$ cat src/rtl/instr_dcd_burst.sv
// instr_dcd_burst
//   Decodes an SPI-style register access protocol. The first byte of each
//   frame is an instruction (bit7 write/read, bit6 burst/single, low ADDR_W
//   bits start address). The bytes that follow are data bytes. Each data
//   byte becomes a one-cycle register write strobe (write mode) or triggers
//   the read prefetch for the next byte to be shifted out (read mode).
//
// Ports
//   clk, rst        : rising-edge clock, synchronous active-high reset
//   cs_n            : frame select (high = idle), synchronous to clk
//   byte_sync       : one-cycle pulse, data_in holds a complete byte
//   data_in         : received byte
//   data_out        : last value read from the register file
//   read / write    : one-cycle register strobes, never high together
//   addr            : register address, valid with read/write
//   data_read       : register read data, combinational from addr
//   data_write      : register write data, valid with write
//   err             : sticky frame error (address out of range)
//   busy            : high while the frame is past its instruction byte
module instr_dcd_burst #(
  parameter int ADDR_W    = 6,
  parameter int REG_COUNT = 64
) (
  input  logic              clk,
  input  logic              rst,
  input  logic              cs_n,
  input  logic              byte_sync,
  input  logic [7:0]        data_in,
  output logic [7:0]        data_out,
  output logic              read,
  output logic              write,
  output logic [ADDR_W-1:0] addr,
  input  logic [7:0]        data_read,
  output logic [7:0]        data_write,
  output logic              err,
  output logic              busy
);

  typedef enum logic [1:0] {
    S_INSTR = 2'd0,
    S_DATA  = 2'd1,
    S_DONE  = 2'd2
  } state_t;

  // Highest implemented address, one bit wider than the address so that
  // REG_COUNT == 2**ADDR_W is representable.
  localparam logic [ADDR_W:0] LAST = (ADDR_W + 1)'(REG_COUNT - 1);

  function automatic logic in_range(input logic [ADDR_W-1:0] a);
    return ({1'b0, a} <= LAST);
  endfunction

  // Auto-increment with wrap at the last implemented register.
  function automatic logic [ADDR_W-1:0] next_addr(input logic [ADDR_W-1:0] a);
    if ({1'b0, a} == LAST) return '0;
    else                   return a + ADDR_W'(1);
  endfunction

  state_t            state_q, state_d;
  logic              wr_mode_q, wr_mode_d;
  logic              burst_q, burst_d;
  // In write mode ptr points at the next register to write; in read mode it
  // points at the register most recently read.
  logic [ADDR_W-1:0] ptr_q, ptr_d;
  logic [ADDR_W-1:0] addr_q, addr_d;
  logic              read_q, read_d;
  logic              write_q, write_d;
  logic [7:0]        dwr_q, dwr_d;
  logic [7:0]        dout_q, dout_d;
  logic              err_q, err_d;
  logic              cs_n_q;
  logic [ADDR_W-1:0] instr_addr;

  assign instr_addr = data_in[ADDR_W-1:0];

  always_comb begin
    state_d   = state_q;
    wr_mode_d = wr_mode_q;
    burst_d   = burst_q;
    ptr_d     = ptr_q;
    addr_d    = addr_q;
    read_d    = 1'b0;
    write_d   = 1'b0;
    dwr_d     = dwr_q;
    err_d     = err_q;
    // Read data is captured the cycle after the strobe, whatever happens to
    // the frame in the meantime.
    dout_d    = read_q ? data_read : dout_q;

    // First cycle of a new frame clears the sticky error.
    if (cs_n_q && !cs_n) err_d = 1'b0;

    if (cs_n) begin
      state_d = S_INSTR;
    end else if (byte_sync) begin
      unique case (state_q)
        S_INSTR: begin
          wr_mode_d = data_in[7];
          burst_d   = data_in[6];
          ptr_d     = instr_addr;
          if (!in_range(instr_addr)) begin
            err_d   = 1'b1;
            state_d = S_DONE;
          end else begin
            state_d = S_DATA;
            // Read mode prefetches the first register immediately so the
            // byte is ready before the first data byte is shifted out.
            if (!data_in[7]) begin
              read_d = 1'b1;
              addr_d = instr_addr;
            end
          end
        end
        S_DATA: begin
          if (wr_mode_q) begin
            write_d = 1'b1;
            addr_d  = ptr_q;
            dwr_d   = data_in;
            if (burst_q) ptr_d = next_addr(ptr_q);
          end else if (burst_q) begin
            read_d = 1'b1;
            addr_d = next_addr(ptr_q);
            ptr_d  = next_addr(ptr_q);
          end
          state_d = burst_q ? S_DATA : S_DONE;
        end
        S_DONE: begin
          state_d = S_DONE;
        end
        default: begin
          state_d = S_INSTR;
        end
      endcase
    end
  end

  always_ff @(posedge clk) begin
    if (rst) begin
      state_q   <= S_INSTR;
      wr_mode_q <= 1'b0;
      burst_q   <= 1'b0;
      ptr_q     <= '0;
      addr_q    <= '0;
      read_q    <= 1'b0;
      write_q   <= 1'b0;
      dwr_q     <= 8'h00;
      dout_q    <= 8'h00;
      err_q     <= 1'b0;
      cs_n_q    <= 1'b1;
    end else begin
      state_q   <= state_d;
      wr_mode_q <= wr_mode_d;
      burst_q   <= burst_d;
      ptr_q     <= ptr_d;
      addr_q    <= addr_d;
      read_q    <= read_d;
      write_q   <= write_d;
      dwr_q     <= dwr_d;
      dout_q    <= dout_d;
      err_q     <= err_d;
      cs_n_q    <= cs_n;
    end
  end

  assign data_out   = dout_q;
  assign read       = read_q;
  assign write      = write_q;
  assign addr       = addr_q;
  assign data_write = dwr_q;
  assign err        = err_q;
  assign busy       = (state_q != S_INSTR);

endmodule

$ cat config.mk
export PLATFORM = asap7
export DESIGN_NAME = instr_dcd_burst
export DESIGN_NICKNAME = d
export VERILOG_FILES = /design/src/rtl/instr_dcd_burst.sv
export SDC_FILE = /design/constraint.sdc
export NUM_CORES = 1
export LEC_CHECK = 0
export ABC_AREA = 1
export BUFFER_PORTS_ARGS = -buffer_cell BUFx2_ASAP7_75t_R
export CAP_MARGIN = 10
export CORE_MARGIN = 1
export CORE_UTILIZATION = 58
export CORNER = BC
export DETAILED_ROUTE_END_ITERATION = 10
export PLACE_DENSITY = 0.86
export SLEW_MARGIN = 20
export SYNTH_ARGS = -nofsm -noshare
export SYNTH_HDL_FRONTEND = slang
export SYNTH_SLANG_ARGS = --single-unit
export TNS_END_PERCENT = 5
$ cat constraint.sdc
# times in ps, capacitances in fF
create_clock -name clk -period 430 [get_ports clk]
set_clock_uncertainty 20 [all_clocks]
set_input_delay 21.5 -clock clk [delete_from_list [all_inputs] [get_ports clk]]
set_output_delay 21.5 -clock clk [all_outputs]
set_load 10 [all_outputs]
# Word level (Yosys, flattened, before mapping)

Index checks and enable logic that the tools add are counted.

Bits in writable memories: 0
Register bits after elaboration: 34
Memory bits (read-only): 0
Output and inout port bits: 26
Memories: 0
Word-level logic and storage cells: 42
Bits in latches: 0

Div/mod/pow operators: 0
Add/subtract/negate cells: 1
Muxes and demuxes: 13
Eq/ne operators: 6
Reduce and logical (&&, ||, !) cells: 10
Shift-type cells: 0
Bitwise gates (word level): 3
$lt $le $gt $ge: 0
Multipliers: 0

Operators with widths:

| operator                                            | number |
|---|---|
| two-way mux 6 bit                                   | 4 |
| case mux 6 bit (2 select lines)                     | 2 |
| AND reduction 4 bit                                 | 2 |
| adder 6 x 1 -> 6 bit, second input constant         | 1 |
| equality test 6 bit, second input constant          | 1 |
| case mux 2 bit (3 select lines)                     | 1 |
| AND reduction 5 bit                                 | 1 |
| two-way mux 1 bit                                   | 4 |
| inequality test 2 bit, second input constant        | 2 |
| nonzero test 2 bit                                  | 2 |
| OR reduction 4 bit                                  | 1 |
| inequality test 3 bit, second input constant        | 1 |
| NOT 1 bit                                           | 3 |
| AND reduction 3 bit                                 | 1 |
| OR reduction 3 bit                                  | 1 |
| equality test 2 x 1 -> 1 bit, second input constant | 1 |
| equality test 2 bit, second input constant          | 1 |
| zero test 2 bit                                     | 1 |
| two-way mux 2 bit                                   | 1 |
| case mux 1 bit (2 select lines)                     | 1 |
| OR reduction 2 bit                                  | 1 |

# Longest topological paths before layout

Gate-level depths: netlist (run 1).

Word-level depth: 5
Depth in mapped cells: 7
Mapped depth without buffers: 7

# Least setup slack after synthesis (run 1)

Ideal clock, no wire load.

Path kind: register to register
Start point: reg state_q[1]
End point: reg ptr_q[0]
Cell stages (with the launch flop): 8
Path buffers: 1
Data required time: 395.4 ps
Data arrival time: 147.8 ps
Path slack: 247.6 ps
Path through: DFFHQNx1 INVx2 NOR2x2 INVx2 BUFx4f OA21x2 AO21x1 AOI21x1

Cells in the longest elaborated chain, start to end: 3
Elaborated cells on any way between the ends: 6
Those cells by class: 2 x eq/ne; 1 x mux; 3 x reduce/logical

RTL lines:

| what                                                                                | RTL line | RTL |
|---|---|---|
| start: declaration                                                                  | 59       | `state_t state_q, state_d;` |
| start signal: assignment                                                            | 151      | `state_q <= state_d;` |
| equality test 2 x 1 -> 1 bit / zero test 2 bit (equally long branches)              | 96       | `unique case (state_q)` |
| inequality test 2 bit (no source line) / nonzero test 2 bit (equally long branches) | n/a      |  |
| AND reduction 4 bit (no source line)                                                | n/a      |  |
| end signal: assignment                                                              | 154      | `ptr_q <= ptr_d;` |
| end: declaration                                                                    | 64       | `logic [ADDR_W-1:0] ptr_q, ptr_d;` |

Parallel ways exist; a longest one is shown, timed or not.
A chain may end at the register's enable or synchronous reset.

# Worst setup path in the final report (run 1)

Start point: reg read_q (netlist: read)
End point: out read

RTL lines:

| what                     | RTL line | RTL |
|---|---|---|
| start: declaration       | 66       | `logic read_q, read_d;` |
| start signal: assignment | 156      | `read_q <= read_d;` |
| end: declaration         | 30       | `output logic read,` |

No word-level cell between the ends.

==> results of run 1 <==
[worst paths after layout]
path,cells past startpoint,slack (ps),end,startpoint
max,2,218,read,read$_SDFF_PP0_
min,5,1,read$_SDFF_PP0_,data_in[7]
max reg2reg,7,228,addr[1]$_SDFFE_PP0P_,state_q[1]$_SDFFE_PP0P_
min reg2reg,1,17,addr[0]$_SDFFE_PP0P_,addr[0]$_SDFFE_PP0P_
[metrics by stage]
| step | worst slack (ps) | cells | hold WS, ps | cell area, sq um | power [mW] |
|---|---|---|---|---|---|
| 2_1_floorplan | 248 | 204 | 5.74 | 25.2 | 0.175 |
| 3_3_place_gp | 233 | 289 | 16.0 | 29.2 | 0.185 |
| 3_5_place_dp | 232 | 289 | 16.2 | 29.2 | 0.185 |
| 4_1_cts | 222 | 340 | 0.122 | 32.9 | 0.256 |
| 5_1_grt | 212 | 341 | 0.175 | 33.0 | 0.263 |
| 6_report | 218 | 341 | 1.17 | 33.0 | 0.257 |
[tightest hold or removal path, stage by stage]
cell and delay, ps:
BUFx2_ASAP7_75t_R 10, BUFx2_ASAP7_75t_R 14, INVx1_ASAP7_75t_R 5, AO32x1_ASAP7_75t_R 12, AND4x2_ASAP7_75t_R 12
[flip-flops by register name (all words and copies together) (netlist names)]
name / cells
ptr_q: 6
data_write: 8
addr: 6
data_out: 8
wr_mode_q: 1
write: 1
burst_q: 1
state_q: 2
read: 1
[Yosys cell counts (all sizes together)]
cell type,count
TIELO,1
AOI211,1
NOR2,9
OAI21,10
AO22,1
BUF,7
INV,42
AND4,2
XNOR2,1
AOI21,12
OA211,10
AND2,4
NAND2,24
XOR2,3
DFFHQN,34
OA21,27
AND3,5
AO21,9
AO32,2
[what timing repair did]
item	4_1_cts	5_1_grt
endpoints found under the setup margin	0	0
endpoints found under the hold margin	33	1
setup buffers	0	0
hold buffers	43	1
[logic make-up after synthesis]
| family | count (synthesis) |
|---|---|
| DFF | 34 |
| AOI/OAI and AO/OA | 72 |
| and+or+nand+nor | 44 |
| buffers and inverters | 49 |
| other | 1 |
| xor gates and xnor gates | 4 |
[layout make-up]
| type | count | area share [%] |
|---|---|---|
| clock buffer | 5 | 1.10 |
| clock inverter | 3 | 0.751 |
| inverter | 42 | 6.14 |
| multi-input combinational | 120 | 38.2 |
| sequential | 34 | 30.0 |
| tap | 48 | 4.24 |
| tie | 1 | 0.133 |
| timing repair buffer | 88 | 19.4 |
[power by group through the flow]
stage / Sequential, mW / Combinational, mW / Clock [mW]
global route: 0.130 / 0.0621 / 0.0706
global placement: 0.134 / 0.0506 / 0
detailed placement: 0.134 / 0.0509 / 0
floorplan: 0.134 / 0.0414 / 0
CTS: 0.130 / 0.0593 / 0.0673
finish: 0.130 / 0.0600 / 0.0672
[layer usage]
| metal | wire length, um | GRT usage [%] | share of wire (%) |
|---|---|---|---|
| M2 | 191 | 18.5 | 37 |
| M3 | 265 | 19.5 | 51 |
| M4 | 40 | 3.57 | 7.7 |
| M5 | 24 | 3.68 | 4.6 |
| M6 | 0 | 0 | 0 |
| M7 | 0 | 0 | 0 |
==> flow_summary.yaml, run 1 <==
global_route:
  global_route.overflow_total: 0
  via_count_of_the_first_global_routing_pass: 2020
  grt_max_degree: 29
  grt_first_pass_wirelength_um: 894
  grt.total_usage_pct: 9.35
detailed_routing:
  dr.first_iter.drc_count: 29
  drt_first_pass_iters: 3
  totalWireLength_um: 521
  num_vias: 2032
  final_antenna_net_count: 0
  avgViaCountPerCell: 5.96
  drt-wirelength-per-cell_um: 1.53
  route.detailed.drc: 0
setup_path:
  crit_chain: "INVx1 -> BUFx2"
  library_cell_contributing_the_largest_single_delay_on_the_critical_path: "DFFHQNx1_ASAP7_75t_R"
  timing.critical_path.buf_inv: 2
  endpoint_kind: "primary output"
  crit_required_ps: 389
  data_arrival_time_at_the_worst_slack_endpoint_ps: 171
  path_class: "reg2out"
  timing.critical_path.slowest_cell_delay_ps: 60
  timing.critical_path.max_delay_family: "buffers and inverters"
  worstPathMaxFanout: 9
  setup.worst_path.start_class: "flop"
floorplanning:
  row_count: 24
  die_area_sq_um: 73.9
  die-height_um: 8.60
  die_x_um: 8.60
  initial_core_util_pct: 59.6
  design.core.area_sq_um: 42.3
  design.portCount: 46
timing:
  timing_worst_slew_pin_value_ps: 152
  setup_total_negative_slack_ps: 0
  maxSlewViolCount: 0
  grt_setup_unrepaired: "false"
  fmax_mhz: 4710
  fin_crit_sh_pct: 49.4
  setup-violations-final: 0
  min_period_ps: 212
  final-hold-violation-count: 0
  timing.slew.headroom_pct: 52.6
synthesis:
  synth.distinct_cells: 31
  synthesis.nets: 224
  post_synth_fa_ha_maj_area_fraction_pct: 0
  combinational_family_with_the_most_area_after_synthesis: "compound AO/OA/AOI/OAI gates"
  synthDominantCellAreaShare_pct: 39.3
  synthesized_cell_area_sq_um: 25.2
  synth_cells: 204
  share_of_the_synthesized_area_in_compound_gates_ao_oa_aoi_oai_pct: 31.0
  ys_seq_area_share_pct: 39.3
  synth-xor-area-share_pct: 2.54
  mean_area_per_synthesized_cell_sq_um: 0.124
  synth.top_cells.by_area: "DFFHQNx1_ASAP7_75t_R 39%, OA21x2_ASAP7_75t_R 11%, NAND2x1_ASAP7_75t_R 8.0%, INVx1_ASAP7_75t_R 6.1%, AOI21x1_ASAP7_75t_R 5.5%"
  synthesized_area_fraction_occupied_by_and_or_nand_nor_cells_pct: 16.3
  yosysWarnings: 1
  cell_taking_the_most_area_after_synthesis: "DFFHQNx1_ASAP7_75t_R"
  postSynthRegisterBits: 34
pwr:
  p_int_uw: 173
  clock_power_share_pct: 26.2
  power_switching_share_pct: 32.8
  peakVddDrop_mv: 1.76
  power_per_cell_area_nw_per_um2: 7780
  seq_power_share_pct: 50.5
  static-leakage-power_nw: 20.2
  power.share.combinational_pct: 23.4
  reported_net_switching_power_uw: 84.3
placement:
  port_buffers: 44
  dp.final_hpwl_um: 349
  place_congestion: 0.489
cts:
  clockRootBuffer: "BUFx2_ASAP7_75t_R"
  cts_htree_levels: 2
  clk_latency_ps: 40
  clk_path_buf_depth: 2
  cts-buffers-inserted: 5
  tritoncts: "done"
  clock_sinks: 34
  postCtsResizedCells: 0
  clkTransAtPathRegs_ps: 27
flow_run:
  max_cap_viol: 0
layout:
  drive_gt1_share_pct: 52.2
  areaGrowthSynthToFinish_pct: 30.8
  nNetsFinal: 312
  fillers: 204
  finish.utilization_pct: 78.0
  ff_latch_area_sq_um: 9.91
  layout_common_cells: "93 x BUFx2_ASAP7_75t_R, 35 x INVx1_ASAP7_75t_R, 34 x DFFHQNx1_ASAP7_75t_R"
  layout_commonest_cell: "BUFx2_ASAP7_75t_R"
  multiInputGateArea_sq_um: 12.6
  insertedDiodeCount: 0
status:
  run_status: "finished, final reports clean"
min_path:
  hold_path_class: "in2reg"
Note: power is estimated with default switching activity, not from simulation.
==> run 2: changes to the inputs <==
CORE_UTILIZATION = 49   (was 58)
PLACE_DENSITY = 0.77   (was 0.86)
clock period = 180 ps   (was 430 ps; I/O delays follow)
==> run 2 against run 1 <==
Critical path depth up 2. Total power grew 140%. Non-clock buffer count is 37 higher. First-iteration DRC count fell by 17%. Die area up 14%. Register-to-register slack worse by 230 ps. Critical path type unchanged. Critical endpoint is now busy.
==> flow_summary.yaml, run 2 (synthesis results as in run 1) <==
placement:
  place_congestion: 0.508
  port_buffers: 44
  dp.final_hpwl_um: 366
  setup_slack_at_placement_ps: 3.12
floorplanning:
  row_count: 26
  die-height_um: 9.18
  design.portCount: 46
  design.core.area_sq_um: 50.0
  die_x_um: 9.18
  initial_core_util_pct: 50.4
  die_area_sq_um: 84.2
layout:
  insertedDiodeCount: 0
  nNetsFinal: 349
  areaGrowthSynthToFinish_pct: 43.8
  layout_commonest_cell: "BUFx2_ASAP7_75t_R"
  drive_gt1_share_pct: 57.8
  fillers: 263
  layout_common_cells: "112 x BUFx2_ASAP7_75t_R, 35 x INVx1_ASAP7_75t_R, 33 x DFFHQNx1_ASAP7_75t_R"
global_route:
  global_route.overflow_total: 0
  grt.total_usage_pct: 8.74
  grt_first_pass_wirelength_um: 943
  grt_max_degree: 26
  via_count_of_the_first_global_routing_pass: 2180
cts:
  tritoncts: "done"
  clk_latency_ps: 38
  clkTransAtPathRegs_ps: 23
  clk_path_buf_depth: 2
  cts-buffers-inserted: 5
  clock_sinks: 34
  clockRootBuffer: "BUFx2_ASAP7_75t_R"
  cts_htree_levels: 2
setup_path:
  timing.critical_path.max_delay_family: "flip-flops"
  endpoint_kind: "primary output"
  timing.critical_path.buf_inv: 3
  worstPathMaxFanout: 3
  crit_chain: "BUFx3 -> AND2x2 -> INVx1 -> BUFx6f"
  crit_required_ps: 151
  timing.critical_path.slowest_cell_delay_ps: 49
  data_arrival_time_at_the_worst_slack_endpoint_ps: 148
  path_class: "reg2out"
  library_cell_contributing_the_largest_single_delay_on_the_critical_path: "DFFHQNx2_ASAP7_75t_R"
  setup.worst_path.start_class: "flop"
detailed_routing:
  totalWireLength_um: 575
  num_vias: 2204
  drt-wirelength-per-cell_um: 1.51
  drt_first_pass_iters: 4
  final_antenna_net_count: 0
  avgViaCountPerCell: 5.78
  route.detailed.drc: 0
  dr.first_iter.drc_count: 24
pwr:
  fin_total_pwr_uw: 626
  peakVddDrop_mv: 3.57
  power_per_cell_area_nw_per_um2: 17300
  static-leakage-power_nw: 23.3
timing:
  final-hold-violation-count: 0
  fin_crit_sh_pct: 98.5
  fmax_mhz: 5640
  timing.slew.headroom_pct: 81.2
  setup-violations-final: 0
  setup_ws_ps: 2.73
  grt_setup_unrepaired: "true"
  min_period_ps: 177
  timing_worst_slew_pin_value_ps: 60.2
  maxSlewViolCount: 0
flow_run:
  max_cap_viol: 0
min_path:
  hold_path_class: "in2reg"
status:
  run_status: "finished, final reports clean"
run 2: per-layer routing:
layer	GRT usage (%)	part of all wire, %	routed length, um
M7	0	0	0
M6	0	0	0
M5	4.05	5.0	29
M4	2.39	7.5	43
M3	19.5	54	308
M2	16.1	34	194
run 2: what timing repair did:
item	in CTS	in global routing
hold buffers	65	0
pin swaps	0	1
endpoints found under the hold margin	34	0
endpoints found under the setup margin	1	5
setup buffers	1	2
gates resized for setup	1	6
run 2: per-stage QoR:
step           util [%]  instance area, sq um  setup TNS [ps]  instances  hold slack (ps)
6_report           72.5                  36.3               0        381             4.17
5_1_grt            72.5                  36.3           -1.13        381             4.63
4_1_cts            71.9                  36.0               0        379             3.12
3_5_place_dp       61.1                  30.6               0        306             5.80
3_3_place_gp       61.1                  30.6               0        306             6.10
2_1_floorplan         -                  25.3           -4.35        204            -6.76
run 2: final timing paths:
path                           start                         end  slack (ps)  depth (start not counted)
max          state_q[1]$_SDFFE_PP0P_                        busy           3                          4
min                             cs_n             read$_SDFF_PP0_           4                          5
max reg2reg  state_q[1]$_SDFFE_PP0P_  data_write[2]$_SDFFE_PP0P_           3                          5
min reg2reg     addr[0]$_SDFFE_PP0P_        addr[0]$_SDFFE_PP0P_          16                          1
run 2: power breakdown:
part / switching, mW / total (mW) / internal (mW)
Clock: 0.0969 / 0.151 / 0.0538
Sequential: 0.00741 / 0.305 / 0.298
Combinational: 0.0879 / 0.170 / 0.0818
Total: 0.192 / 0.626 / 0.434
run 2: area by class of cell:
class                   count  area (sq um)  area share [%]
multi-input cells         120          12.6            34.7
well taps                  52          1.52            4.18
flip-flops and latches     34          9.93            27.4
clock buffers               6         0.481            1.33
inverters                  42          2.04            5.62
clock inverters             1        0.0729           0.201
tie cells                   1        0.0437           0.121
repair buffers            125          9.61            26.5
run 2: tightest hold or removal path, stage by stage:
cell,delay [ps]
BUFx2_ASAP7_75t_R,10
BUFx2_ASAP7_75t_R,12
BUFx2_ASAP7_75t_R,14
NOR2x1_ASAP7_75t_R,13
AND4x2_ASAP7_75t_R,17
